--- src/rtl/seg7_pkg.sv ---
// Shared 7-segment definitions for the display encoder and the receive-side decoder.
// Segment order is {a,b,c,d,e,f,g}, active-low (0 = lit).
package seg7_pkg;

    typedef logic [6:0] seg7_t;

    typedef enum logic {
        WAIT_STABLE = 1'b0,
        LOCKED      = 1'b1
    } rx_state_e;

    localparam seg7_t SEG7_BLANK = 7'b1111111;

    localparam seg7_t SEG7_GLYPH [16] = '{
        7'b0000001, 7'b1001111, 7'b0010010, 7'b0000110,
        7'b1001100, 7'b0100100, 7'b0100000, 7'b0001111,
        7'b0000000, 7'b0000100, 7'b0001000, 7'b1100000,
        7'b0110001, 7'b1000010, 7'b0110000, 7'b0111000
    };

endpackage

--- src/rtl/seg7_glyph_decode.sv ---
// Combinational inverse of the hex-to-segment encoder.
// The legal flag marks the 16 hex glyphs, and blank marks the all-unlit pattern.
module seg7_glyph_decode
    import seg7_pkg::*;
(
    input  seg7_t       seg,
    output logic        legal,
    output logic        blank,
    output logic [3:0]  value
);

    always_comb begin
        legal = 1'b0;
        value = '0;
        blank = (seg == SEG7_BLANK);
        for (int unsigned i = 0; i < 16; i++) begin
            if (seg == SEG7_GLYPH[i]) begin
                legal = 1'b1;
                value = i[3:0];
            end
        end
    end

endmodule

--- src/rtl/seg7_rx_decoder.sv ---
// Snoops a two-digit multiplexed 7-segment bus and recovers the hex value on each digit.
// Each pattern is accepted once, after it has been stable for STABLE_CYCLES synchronized cycles.
module seg7_rx_decoder
    import seg7_pkg::*;
#(
    parameter int unsigned SYNC_STAGES   = 2,
    parameter int unsigned STABLE_CYCLES = 16
) (
    input  logic        clk,
    input  logic        rst_n,
    input  logic [6:0]  seg_in,
    input  logic        dig_sel_in,
    output logic [3:0]  digit0,
    output logic [3:0]  digit1,
    output logic [1:0]  present,
    output logic        digit_valid,
    output logic        digit_err,
    output logic        digit_idx,
    output logic [3:0]  digit_val
);

    // The accept fires on the cycle that completes the run, so compare against STABLE_CYCLES-2.
    localparam logic [15:0] CNT_LAST = 16'(STABLE_CYCLES - 2);

    logic [1:0]  rst_pipe;
    logic        run;
    logic [7:0]  sync_q [SYNC_STAGES];
    logic [7:0]  samp;
    logic [7:0]  samp_q;
    logic        chg;
    rx_state_e   state, state_d;
    logic [15:0] cnt, cnt_d;
    logic        accept;
    logic        g_legal, g_blank;
    logic [3:0]  g_value;

    always_ff @(posedge clk or negedge rst_n) begin
        if (!rst_n) rst_pipe <= '0;
        else        rst_pipe <= {rst_pipe[0], 1'b1};
    end

    assign run = rst_pipe[1];

    always_ff @(posedge clk or negedge rst_n) begin
        if (!rst_n) begin
            for (int unsigned i = 0; i < SYNC_STAGES; i++) sync_q[i] <= '1;
            samp_q <= '1;
        end else if (run) begin
            sync_q[0] <= {dig_sel_in, seg_in};
            for (int unsigned i = 1; i < SYNC_STAGES; i++) sync_q[i] <= sync_q[i-1];
            samp_q <= samp;
        end
    end

    assign samp = sync_q[SYNC_STAGES-1];
    assign chg  = (samp != samp_q);

    always_ff @(posedge clk or negedge rst_n) begin
        if (!rst_n) begin
            state <= WAIT_STABLE;
            cnt   <= '0;
        end else if (run) begin
            state <= state_d;
            cnt   <= cnt_d;
        end
    end

    always_comb begin
        state_d = state;
        cnt_d   = cnt;
        case (state)
            WAIT_STABLE: begin
                if (chg)                  cnt_d   = '0;
                else if (cnt == CNT_LAST) state_d = LOCKED;
                else                      cnt_d   = cnt + 16'd1;
            end
            LOCKED: begin
                if (chg) begin
                    state_d = WAIT_STABLE;
                    cnt_d   = '0;
                end
            end
            default: begin
                state_d = WAIT_STABLE;
                cnt_d   = '0;
            end
        endcase
    end

    always_comb begin
        accept = (state == WAIT_STABLE) && !chg && (cnt == CNT_LAST);
    end

    seg7_glyph_decode u_decode (
        .seg   (samp[6:0]),
        .legal (g_legal),
        .blank (g_blank),
        .value (g_value)
    );

    always_ff @(posedge clk or negedge rst_n) begin
        if (!rst_n) begin
            digit0      <= '0;
            digit1      <= '0;
            present     <= '0;
            digit_valid <= 1'b0;
            digit_err   <= 1'b0;
            digit_idx   <= 1'b0;
            digit_val   <= '0;
        end else if (run) begin
            digit_valid <= 1'b0;
            digit_err   <= 1'b0;
            if (accept) begin
                if (g_legal) begin
                    digit_valid      <= 1'b1;
                    digit_val        <= g_value;
                    digit_idx        <= samp[7];
                    present[samp[7]] <= 1'b1;
                    if (samp[7]) digit1 <= g_value;
                    else         digit0 <= g_value;
                end else if (g_blank) begin
                    present[samp[7]] <= 1'b0;
                end else begin
                    digit_err        <= 1'b1;
                    digit_val        <= '0;
                    digit_idx        <= samp[7];
                    present[samp[7]] <= 1'b0;
                end
            end
        end
    end

endmodule
--- config.mk ---
export PLATFORM = asap7
export DESIGN_NAME = seg7_rx_decoder
export DESIGN_NICKNAME = d
export VERILOG_FILES = /design/src/rtl/seg7_pkg.sv /design/src/rtl/seg7_glyph_decode.sv /design/src/rtl/seg7_rx_decoder.sv
export SDC_FILE = /design/constraint.sdc
export NUM_CORES = 1
export LEC_CHECK = 0
export BUFFER_PORTS_ARGS = -buffer_cell BUFx2_ASAP7_75t_R
export CORE_ASPECT_RATIO = 0.75
export CORE_MARGIN = 1.5
export CORE_UTILIZATION = 55
export CORNER = TC
export DETAILED_ROUTE_END_ITERATION = 8
export PLACE_DENSITY_LB_ADDON = 0.25
export SYNTH_ARGS = -nofsm -noshare
export SYNTH_HDL_FRONTEND = slang
export SYNTH_HIERARCHICAL = 1
export SYNTH_MINIMUM_KEEP_SIZE = 0
export SYNTH_SLANG_ARGS = --single-unit
--- constraint.sdc ---
# times in ps, capacitances in fF
create_clock -name clk -period 958 [get_ports clk]
set_input_delay 191.6 -clock clk [delete_from_list [all_inputs] [get_ports clk]]
set_output_delay 191.6 -clock clk [all_outputs]
set_load 5 [all_outputs]
* After elaboration in Yosys (flattened, before gate mapping)
Index checks and enable logic that the tools add are counted.
Storage, ports and cells: register bits after elaboration 60, output and inout bits 17
Cells by class: add/sub/neg operators 1, order comparisons 2, equal/unequal tests 21, muxes and demuxes 51, bitwise operators 5, reductions and logical operators 10
Operator list (number):
- 16-bit 2-to-1 mux | 3
- 4-bit 2-to-1 mux | 10
- 7-bit by 6-bit == test with 1-bit output, second input constant | 5
- 7-bit == test, second input constant | 5
- 16-bit case mux with 2 select lines | 1
- 1-bit 2-to-1 mux | 28
- 16-bit by 1-bit adder with 16-bit output, second input constant | 1
- 16-bit by 4-bit == test with 1-bit output, second input constant | 1
- 7-bit by 3-bit == test with 1-bit output, second input constant | 2
- 7-bit by 4-bit == test with 1-bit output, second input constant | 2
- 3-bit 2-to-1 mux | 4
- 8-bit != test | 1
- 4-bit AND reduction | 2
- 7-bit by 1-bit == test with 1-bit output, second input constant | 1
- 7-bit by 5-bit == test with 1-bit output, second input constant | 1
- 7-bit zero test | 1
- 2-bit 2-to-1 mux | 3
- 3-bit AND reduction | 2
- 2-bit != test, second input constant | 2
- 1-bit logical AND | 3
- 3-bit != test, second input constant | 1
- 2-bit AND | 1
- 1-bit by 2-bit less-than comparator with 1-bit output, second input constant | 1
- 1-bit NOT | 2
- other kinds (7) | 7

* Longest topological paths before layout
Gate-level depths: netlist (run 1).
depth in word-level cells 19, gate-level depth with buffers 13, depth with buffers taken out 10

* Cells and area by module
Netlist (run 1), hierarchy kept.
By module, submodules not included:
- seg7_rx_decoder | instances 1, cells an instance 283, area each 42.472 µm², seq. area each 22.745 µm²
- seg7_glyph_decode | instances 1, cells an instance 52, area each 4.870 µm², seq. area each 0.000 µm²

* Worst setup path before layout (run 1)
No wires, ideal clock.
kind reg-to-reg, from register sync_q (netlist bit samp[0]), to register digit1[1], library setup time 18.8 ps, arrival time 401.2 ps, slack 538.0 ps, stages on the path, launching flop included 13, buffers on the path 2, cells stage by stage DFFASRHQNx1 INVx1 OR2x2 OR5x2 AOI21x1 OR5x1 BUFx3 OR3x2 AND3x1 AND5x1 BUFx3 AO21x1 OA21x2
Between the ends: elaborated cells between the ends (all ways) 51, those cells by class 16 x eq/ne; 30 x mux; 5 x reduce/logical
RTL lines:
- start: declaration | RTL line seg7_rx_decoder.sv:27 | logic [7:0] sync_q [SYNC_STAGES];
- 7-bit by 5-bit == test with 1-bit output | RTL line seg7_glyph_decode.sv:17 | if (seg == SEG7_GLYPH[i]) begin
- 2-bit 2-to-1 mux (2 in a row) | RTL line seg7_glyph_decode.sv:17
- 3-bit 2-to-1 mux (4 in a row) | RTL line seg7_glyph_decode.sv:17
- 4-bit 2-to-1 mux (7 in a row) | RTL line seg7_glyph_decode.sv:17
- 4-bit 2-to-1 mux * | RTL line seg7_glyph_decode.sv:17
- via g_value[1] | RTL line seg7_rx_decoder.sv:35 | logic [3:0] g_value;
- end signal: assignment | RTL line seg7_rx_decoder.sv:119 | if (samp[7]) digit1 <= g_value;
- end: declaration | RTL line seg7_rx_decoder.sv:14 | output logic [3:0] digit1,
The timed path passes the listed nets; every way through them passes the cells marked *. A chain may end at the register's enable or synchronous reset.

* Worst setup path after layout (run 1)
from register sync_q (netlist bit samp[0]), to register digit0[1]
Between the ends: elaborated cells between the ends (all ways) 51, those cells by class 16 x eq/ne; 30 x mux; 5 x reduce/logical
RTL lines:
- 7-bit by 5-bit == test with 1-bit output | RTL line seg7_glyph_decode.sv:17
- 2-bit 2-to-1 mux (2 in a row) | RTL line seg7_glyph_decode.sv:17
- 3-bit 2-to-1 mux (4 in a row) | RTL line seg7_glyph_decode.sv:17
- 4-bit 2-to-1 mux (7 in a row) | RTL line seg7_glyph_decode.sv:17
- 4-bit 2-to-1 mux * | RTL line seg7_glyph_decode.sv:17
- via g_value[1] | RTL line seg7_rx_decoder.sv:35
- end signal: assignment | RTL line seg7_rx_decoder.sv:120 | else digit0 <= g_value;
- end: declaration | RTL line seg7_rx_decoder.sv:13 | output logic [3:0] digit0,
Marked as above.

==> results.cfg, run 1 <==
[floorplan]
dieArea_sq_um = 151
die_w_microns = 13.7
std_cell_rows = 29
io_pins = 27
core_area_sq_um = 83.7
start_util = 0.565
chipHeight_microns = 11.0

[synth]
synthCells = 335
avgSynthCellArea_sq_um = 0.141
synth_warnings = 33
ys_ff_latch = 60
yosysSeqAreaShare = 0.480
async_flop_share = 1.00
synth.distinct_cells = 33
synth_area_sq_um = 47.3
synthFlopType = DFFASRHQNx1

[drt]
ant_nets = 0
num_vias = 3246
firstDrtPassIters = 2
drt_wl_total_microns = 814
via_per_inst = 6.76
wl_per_cell_microns = 1.70
drtIter0Drc = 114
route.detailed.drc = 0

[timing]
fin_skew_ps = 3.75
hold_viol_final = 0
timing.fmax_mhz = 2230
finalSetupViolations = 0
timing.final.ws_setup_ps = 509
rsz0062_at_grt = false
final-max-slew-violation-count = 0
setup-tns-final_ps = 0
fin_crit_sh = 0.469
relSlewSlack = 0.569
worst_pin_slew_ps = 138
fin_crit_ps = 449

[cells_and_area]
mostFrequentLayoutCells = 61 x TIEHIx1, 60 x DFFASRHQNx1, 51 x INVx1, 28 x NAND2x1, 27 x BUFx2
layout_commonest_cell = TIEHIx1
synthToLayoutAreaGrowth_pct = 14.5
drive_gt1_frac = 0.251
diodes = 0
nNetsFinal = 429

[hold_path]
holdPathEnd = rst_pipe[1]
hold_start = rst_pipe[0]
worstHoldPathType = reg2reg
worst_hold_path.num_cells = 1

[critical_path]
critPathTopFamily = simple AND/OR/NAND/NOR gates
path_buf_inv = 1
critPathKind = reg2reg
worst-endpoint-required_ps = 1001
endpoint_kind = flop
reg2regPathDepth = 10
r2r_end = digit0[1]
r2r_slack_ps = 509
crit_path_cell_trace = INVx1 -> OR2x2 -> OR5x2 -> AOI21x1 -> OR5x1 -> OR3x2 -> AND3x1 -> AND5x1 -> AO21x1 -> OA21x2
startpoint_type = flop
critPathSlowestCell = AND5x1
rr_startpoint = samp[0]
worstPathMaxFanout = 11
max_stage_delay_ps = 72
cp.arrival_ps = 492

[place]
gp_congestion = 0.552
pre_cts_ws_ps = 514
port_buffers = 26
dp_hpwl_microns = 587

[run]
drv_cap = 0

[grt]
grtUsageTotal = 0.0670
use_m2 = 0.162
grt_max_degree = 45
grt_pass1_wl_mm = 1.36
gr-max-usage-layer = M2
grtUsagem4 = 0.0232
grt_pass1_vias = 2950
grt_use_m3 = 0.127
overflow = 0

[cts]
ctsResizeCount = 0
clk_pin_slew_worst_paths_ps = 19
h-tree-depth = 3
cts_hold_buf = 0
numCtsBuffers = 9
cts_sinks = 60
clock-root-buffer = BUFx4
postCtsSetupBuffers = 0
cts_buffer_depth = 2
clock_latency_ps = 60
tritoncts = built

[pwr]
powerDensity_nw_per_um2 = 2610
irDropWorstVdd_mv = 0.915
p_leak_nw = 38.4

[outcome]
status = finished clean
## state kept, by name, indices dropped and copies added (netlist names)
register     flops
digit_err        1
digit_idx        1
digit0           4
present          2
samp             8
samp_q           8
state            1
digit_val        4
digit1           4
digit_valid      1
sync_q           8
rst_pipe         2
cnt             16
## per-stage QoR
step	cell area, sq um	total power, mW	hold WS, ps	utilization	std cells
after floorplan	50.0	0.0800	46.6	-	395
after global placement	52.4	0.0829	47.0	0.626	466
after detailed placement	52.4	0.0832	47.5	0.626	466
after CTS	54.2	0.142	47.3	0.648	480
after global routing	54.2	0.146	49.4	0.648	480
final	54.2	0.142	47.1	0.648	480
## power breakdown
| part | leakage, nW | switching [mW] | total, mW | internal (mW) |
|---|---|---|---|---|
| registers | 9.48 | 0.00326 | 0.0565 | 0.0532 |
| clock network | 2.30 | 0.0252 | 0.0595 | 0.0343 |
| logic | 26.7 | 0.0148 | 0.0256 | 0.0108 |
| total | 38.4 | 0.0432 | 0.142 | 0.0984 |
## synthesized netlist by cell type (4+ instances only)
master       count  area (sq um)
NAND2x1         28          2.45
XNOR2x2          8          1.28
OA21x2          24          2.45
NOR2x1           9         0.787
OR5x1            5         0.583
OAI21x1          7         0.816
AND3x1          18          1.57
AND2x2          16          1.40
AO22x1           6         0.787
BUFx3            4         0.350
BUFx2            9         0.656
OA211x2          5         0.583
AND5x1           5         0.583
AO21x1          26          2.27
OR4x1           12          1.22
INVx1           51          2.23
AND4x1          10          1.02
OR3x1           11         0.962
DFFASRHQNx1     60          22.7
## cells by family after synthesis
group	count (synthesis)	share of synthesized area
xor+xnor	11	0.0373
compound gates	73	0.159
simple gates	123	0.246
buf+inv	67	0.0761
flops	60	0.480
other cells	1	0.000924
## final cells by class
type | count | area, sq um
repair buffers | 28 | 2.07
tie cells | 61 | 2.67
fillers | 431 | 29.5
well taps | 58 | 1.69
inverters | 52 | 2.30
multi-input cells | 207 | 21.0
clock buffers | 14 | 1.78
flip-flops and latches | 60 | 22.7
## routing by layer
metal	vias up	routed length, microns
M5	0	10
M6	0	0
M1	1246	-
M4	13	73
M7	-	0
M3	173	376
M2	1814	354
## worst reg2reg max path: cells and delay by family (launching register included)
family	cells	stage delay [ps]
flip-flops	1	69
AO/OA/AOI/OAI	3	71
AND/OR/NAND/NOR	6	257
buffers and inverters	1	35
## worst max path at each step
stage | from | end | slack (ps) | depth (start not counted)
final | samp[0] | digit0[1] | 509 | 10
after global routing | samp[4] | digit0[1] | 496 | 10
after CTS | samp[0] | digit0[1] | 511 | 10
after detailed placement | samp[0] | digit0[2] | 514 | 10
after global placement | samp[0] | digit0[0] | 524 | 10
after floorplan | samp[0] | digit1[1] | 538 | 12
No activity file was read; power rests on OpenSTA's default activity.
==> run 2: changes to the inputs <==
--- a/config.mk
+++ b/config.mk
@@ -5,6 +5,7 @@
 export SDC_FILE = /design/constraint.sdc
 export NUM_CORES = 1
 export LEC_CHECK = 0
+export ABC_AREA = 1
 export BUFFER_PORTS_ARGS = -buffer_cell BUFx2_ASAP7_75t_R
 export CORE_ASPECT_RATIO = 0.75
 export CORE_MARGIN = 1.5
==> constraint.sdc (replaced) <==
# times in ps, capacitances in fF
create_clock -name clk -period 370 [get_ports clk]
set_input_delay 74 -clock clk [delete_from_list [all_inputs] [get_ports clk]]
set_output_delay 74 -clock clk [all_outputs]
set_load 5 [all_outputs]
==> results.cfg, run 2 <==
[outcome]
status = finished clean

[synth]
ys_ff_latch = 60
yosysTopAreaCell = DFFASRHQNx1
synth_compound_area_frac = 0.121
yosysSeqAreaShare = 0.371
yosysMostFrequentCell = NOR2x1
synthCells = 435
synth_top_area_frac = 0.371
synthSimpleGateAreaFrac = 0.392
avgSynthCellArea_sq_um = 0.141
synth_fa_ha_area_frac = 0
synth_area_sq_um = 61.4
synth_comb_area_leader = simple AND/OR/NAND/NOR gates
synth_warnings = 33
async_flop_share = 1.00
synth.distinct_cells = 34
synth_common_cells = 68 x NOR2x1, 60 x DFFASRHQNx1, 59 x INVx1
synth_area_leaders = DFFASRHQNx1 37%, NOR2x1 9.7%, NAND2x1 6.8%, OAI21x1 5.9%, NAND3x1 5.7%
synthFlopType = DFFASRHQNx1
synth-xor-area-share = 0.0437

[drt]
via_per_inst = 6.16
ant_nets = 0
firstDrtPassIters = 2
wl_m2_microns = 396
drtIter0Drc = 98
wl_per_cell_microns = 1.58
num_vias = 3706
m3WireLength_microns = 452
wl_m4_microns = 91
drt_wl_total_microns = 954
top_layer = M5
route.detailed.drc = 0

[timing]
fin_skew_ps = 3.83
hold_viol_final = 0
fin_crit_sh = 0.971
fin_crit_ps = 359
rsz0062_at_grt = false
timing.fmax_mhz = 2780
final-max-slew-violation-count = 0
setup-tns-final_ps = 0
timing.final.ws_setup_ps = 10.7
worst_pin_slew_ps = 127
finalSetupViolations = 0
relSlewSlack = 0.602

[cts]
clock-root-buffer = BUFx4
cts_sinks = 60
h-tree-depth = 3
cts_hold_buf = 0
postCtsSetupBuffers = 0
numCtsBuffers = 9
clock_latency_ps = 63
ctsResizeCount = 0
cts_buffer_depth = 2
tritoncts = built
clk_pin_slew_worst_paths_ps = 23

[floorplan]
dieArea_sq_um = 185
die_w_microns = 15.2
io_pins = 27
start_util = 0.567
chipHeight_microns = 12.1
core_area_sq_um = 108
std_cell_rows = 33

[critical_path]
worst-endpoint-required_ps = 415
reg2regPathDepth = 13
r2r_slack_ps = 11
worstPathMaxFanout = 6
critPathKind = reg2reg
endpoint_kind = flop
r2r_end = digit1[3]
cp.arrival_ps = 405
rr_startpoint = samp[4]
startpoint_type = flop

[cells_and_area]
diodes = 0
mostFrequentLayoutCells = 67 x NOR2x1, 61 x TIEHIx1, 60 x DFFASRHQNx1, 52 x INVx1, 48 x NAND2x1
largest_reg_flops = 16
nNetsFinal = 541
layout_commonest_cell = NOR2x1
regMostFlops = cnt
drive_gt1_frac = 0.259
synthToLayoutAreaGrowth_pct = 13.2
n_fill_cell = 587

[run]
drv_cap = 0

[pwr]
irDropWorstVdd_mv = 2.35
p_leak_nw = 49.1
power_mw = 0.396
powerDensity_nw_per_um2 = 5700

[grt]
grt_pass1_wl_mm = 1.63
overflow = 0
grtUsageTotal = 0.0672
grt_pass1_vias = 3526
grt_max_degree = 37

[place]
gp_congestion = 0.532
dp_hpwl_microns = 753
port_buffers = 26
pre_cts_ws_ps = 14.4

[hold_path]
worstHoldPathType = in2async
-- run 2: critical path, cell delays in order (launching register included) --
cell         delay, ps
DFFASRHQNx1         69
INVx1               38
NOR2x2              31
NAND2x2             35
NOR2x2              22
NOR2x2              18
NAND2x2             12
NOR2x2              15
NAND2x2             11
INVx2               15
NOR2x2              24
INVx3               19
OAI21x1             16
NAND2x2             15
-- run 2: logic make-up (layout without fill, tap and decap cells) --
| kind of cell | count (synthesis) | after routing |
|---|---|---|
| xor+xnor | 16 | 16 |
| buf+inv | 79 | 120 |
| flops | 60 | 60 |
| simple gates | 209 | 209 |
| compound gates | 70 | 70 |
| other cells | 1 | 61 |
-- run 2: area by class of cell --
cell class	instances	area, sq um	area share
clock buffer	9	0.919	0.0132
clock inverter	7	0.627	0.00903
inverter	66	3.22	0.0464
multi-input combinational	295	34.2	0.493
sequential	60	22.7	0.328
tap	66	1.92	0.0277
tie	61	2.67	0.0384
timing repair buffer	38	3.12	0.0449
-- run 2: worst max path at each step --
stage	from	to	slack, ps	depth (start not counted)
6_report	samp[4]	digit1[3]	11	13
5_1_grt	samp[4]	digit1[2]	0.4	13
4_1_cts	samp[4]	digit1[3]	12	13
3_5_place_dp	samp[4]	digit1[2]	14	13
3_3_place_gp	samp[4]	digit1[1]	16	13
2_1_floorplan	samp[2]	digit_idx	0.9	15
-- run 2: where the power goes --
group	internal, mW	switching [mW]
clock	0.0534	0.0823
combinational	0.0380	0.0767
sequential	0.135	0.0105
total	0.227	0.170
-- run 2: metal layers --
layer,GRT usage,vias to the layer above
M1,-,1456
M2,0.164,2063
M3,0.125,172
M4,0.0257,15
M5,0.0144,0
M6,0,0
M7,0,-
-- run 2: stage by stage --
step           area [sq um]   util  hold WS (ps)  std cells
3_5_place_dp           67.9  0.627          47.7        586
4_1_cts                69.4  0.641          25.6        602
2_1_floorplan          64.2      -          46.6        495
6_report               69.4  0.641          26.3        602
5_1_grt                69.4  0.641          22.8        602
3_3_place_gp           67.9  0.627          46.9        586
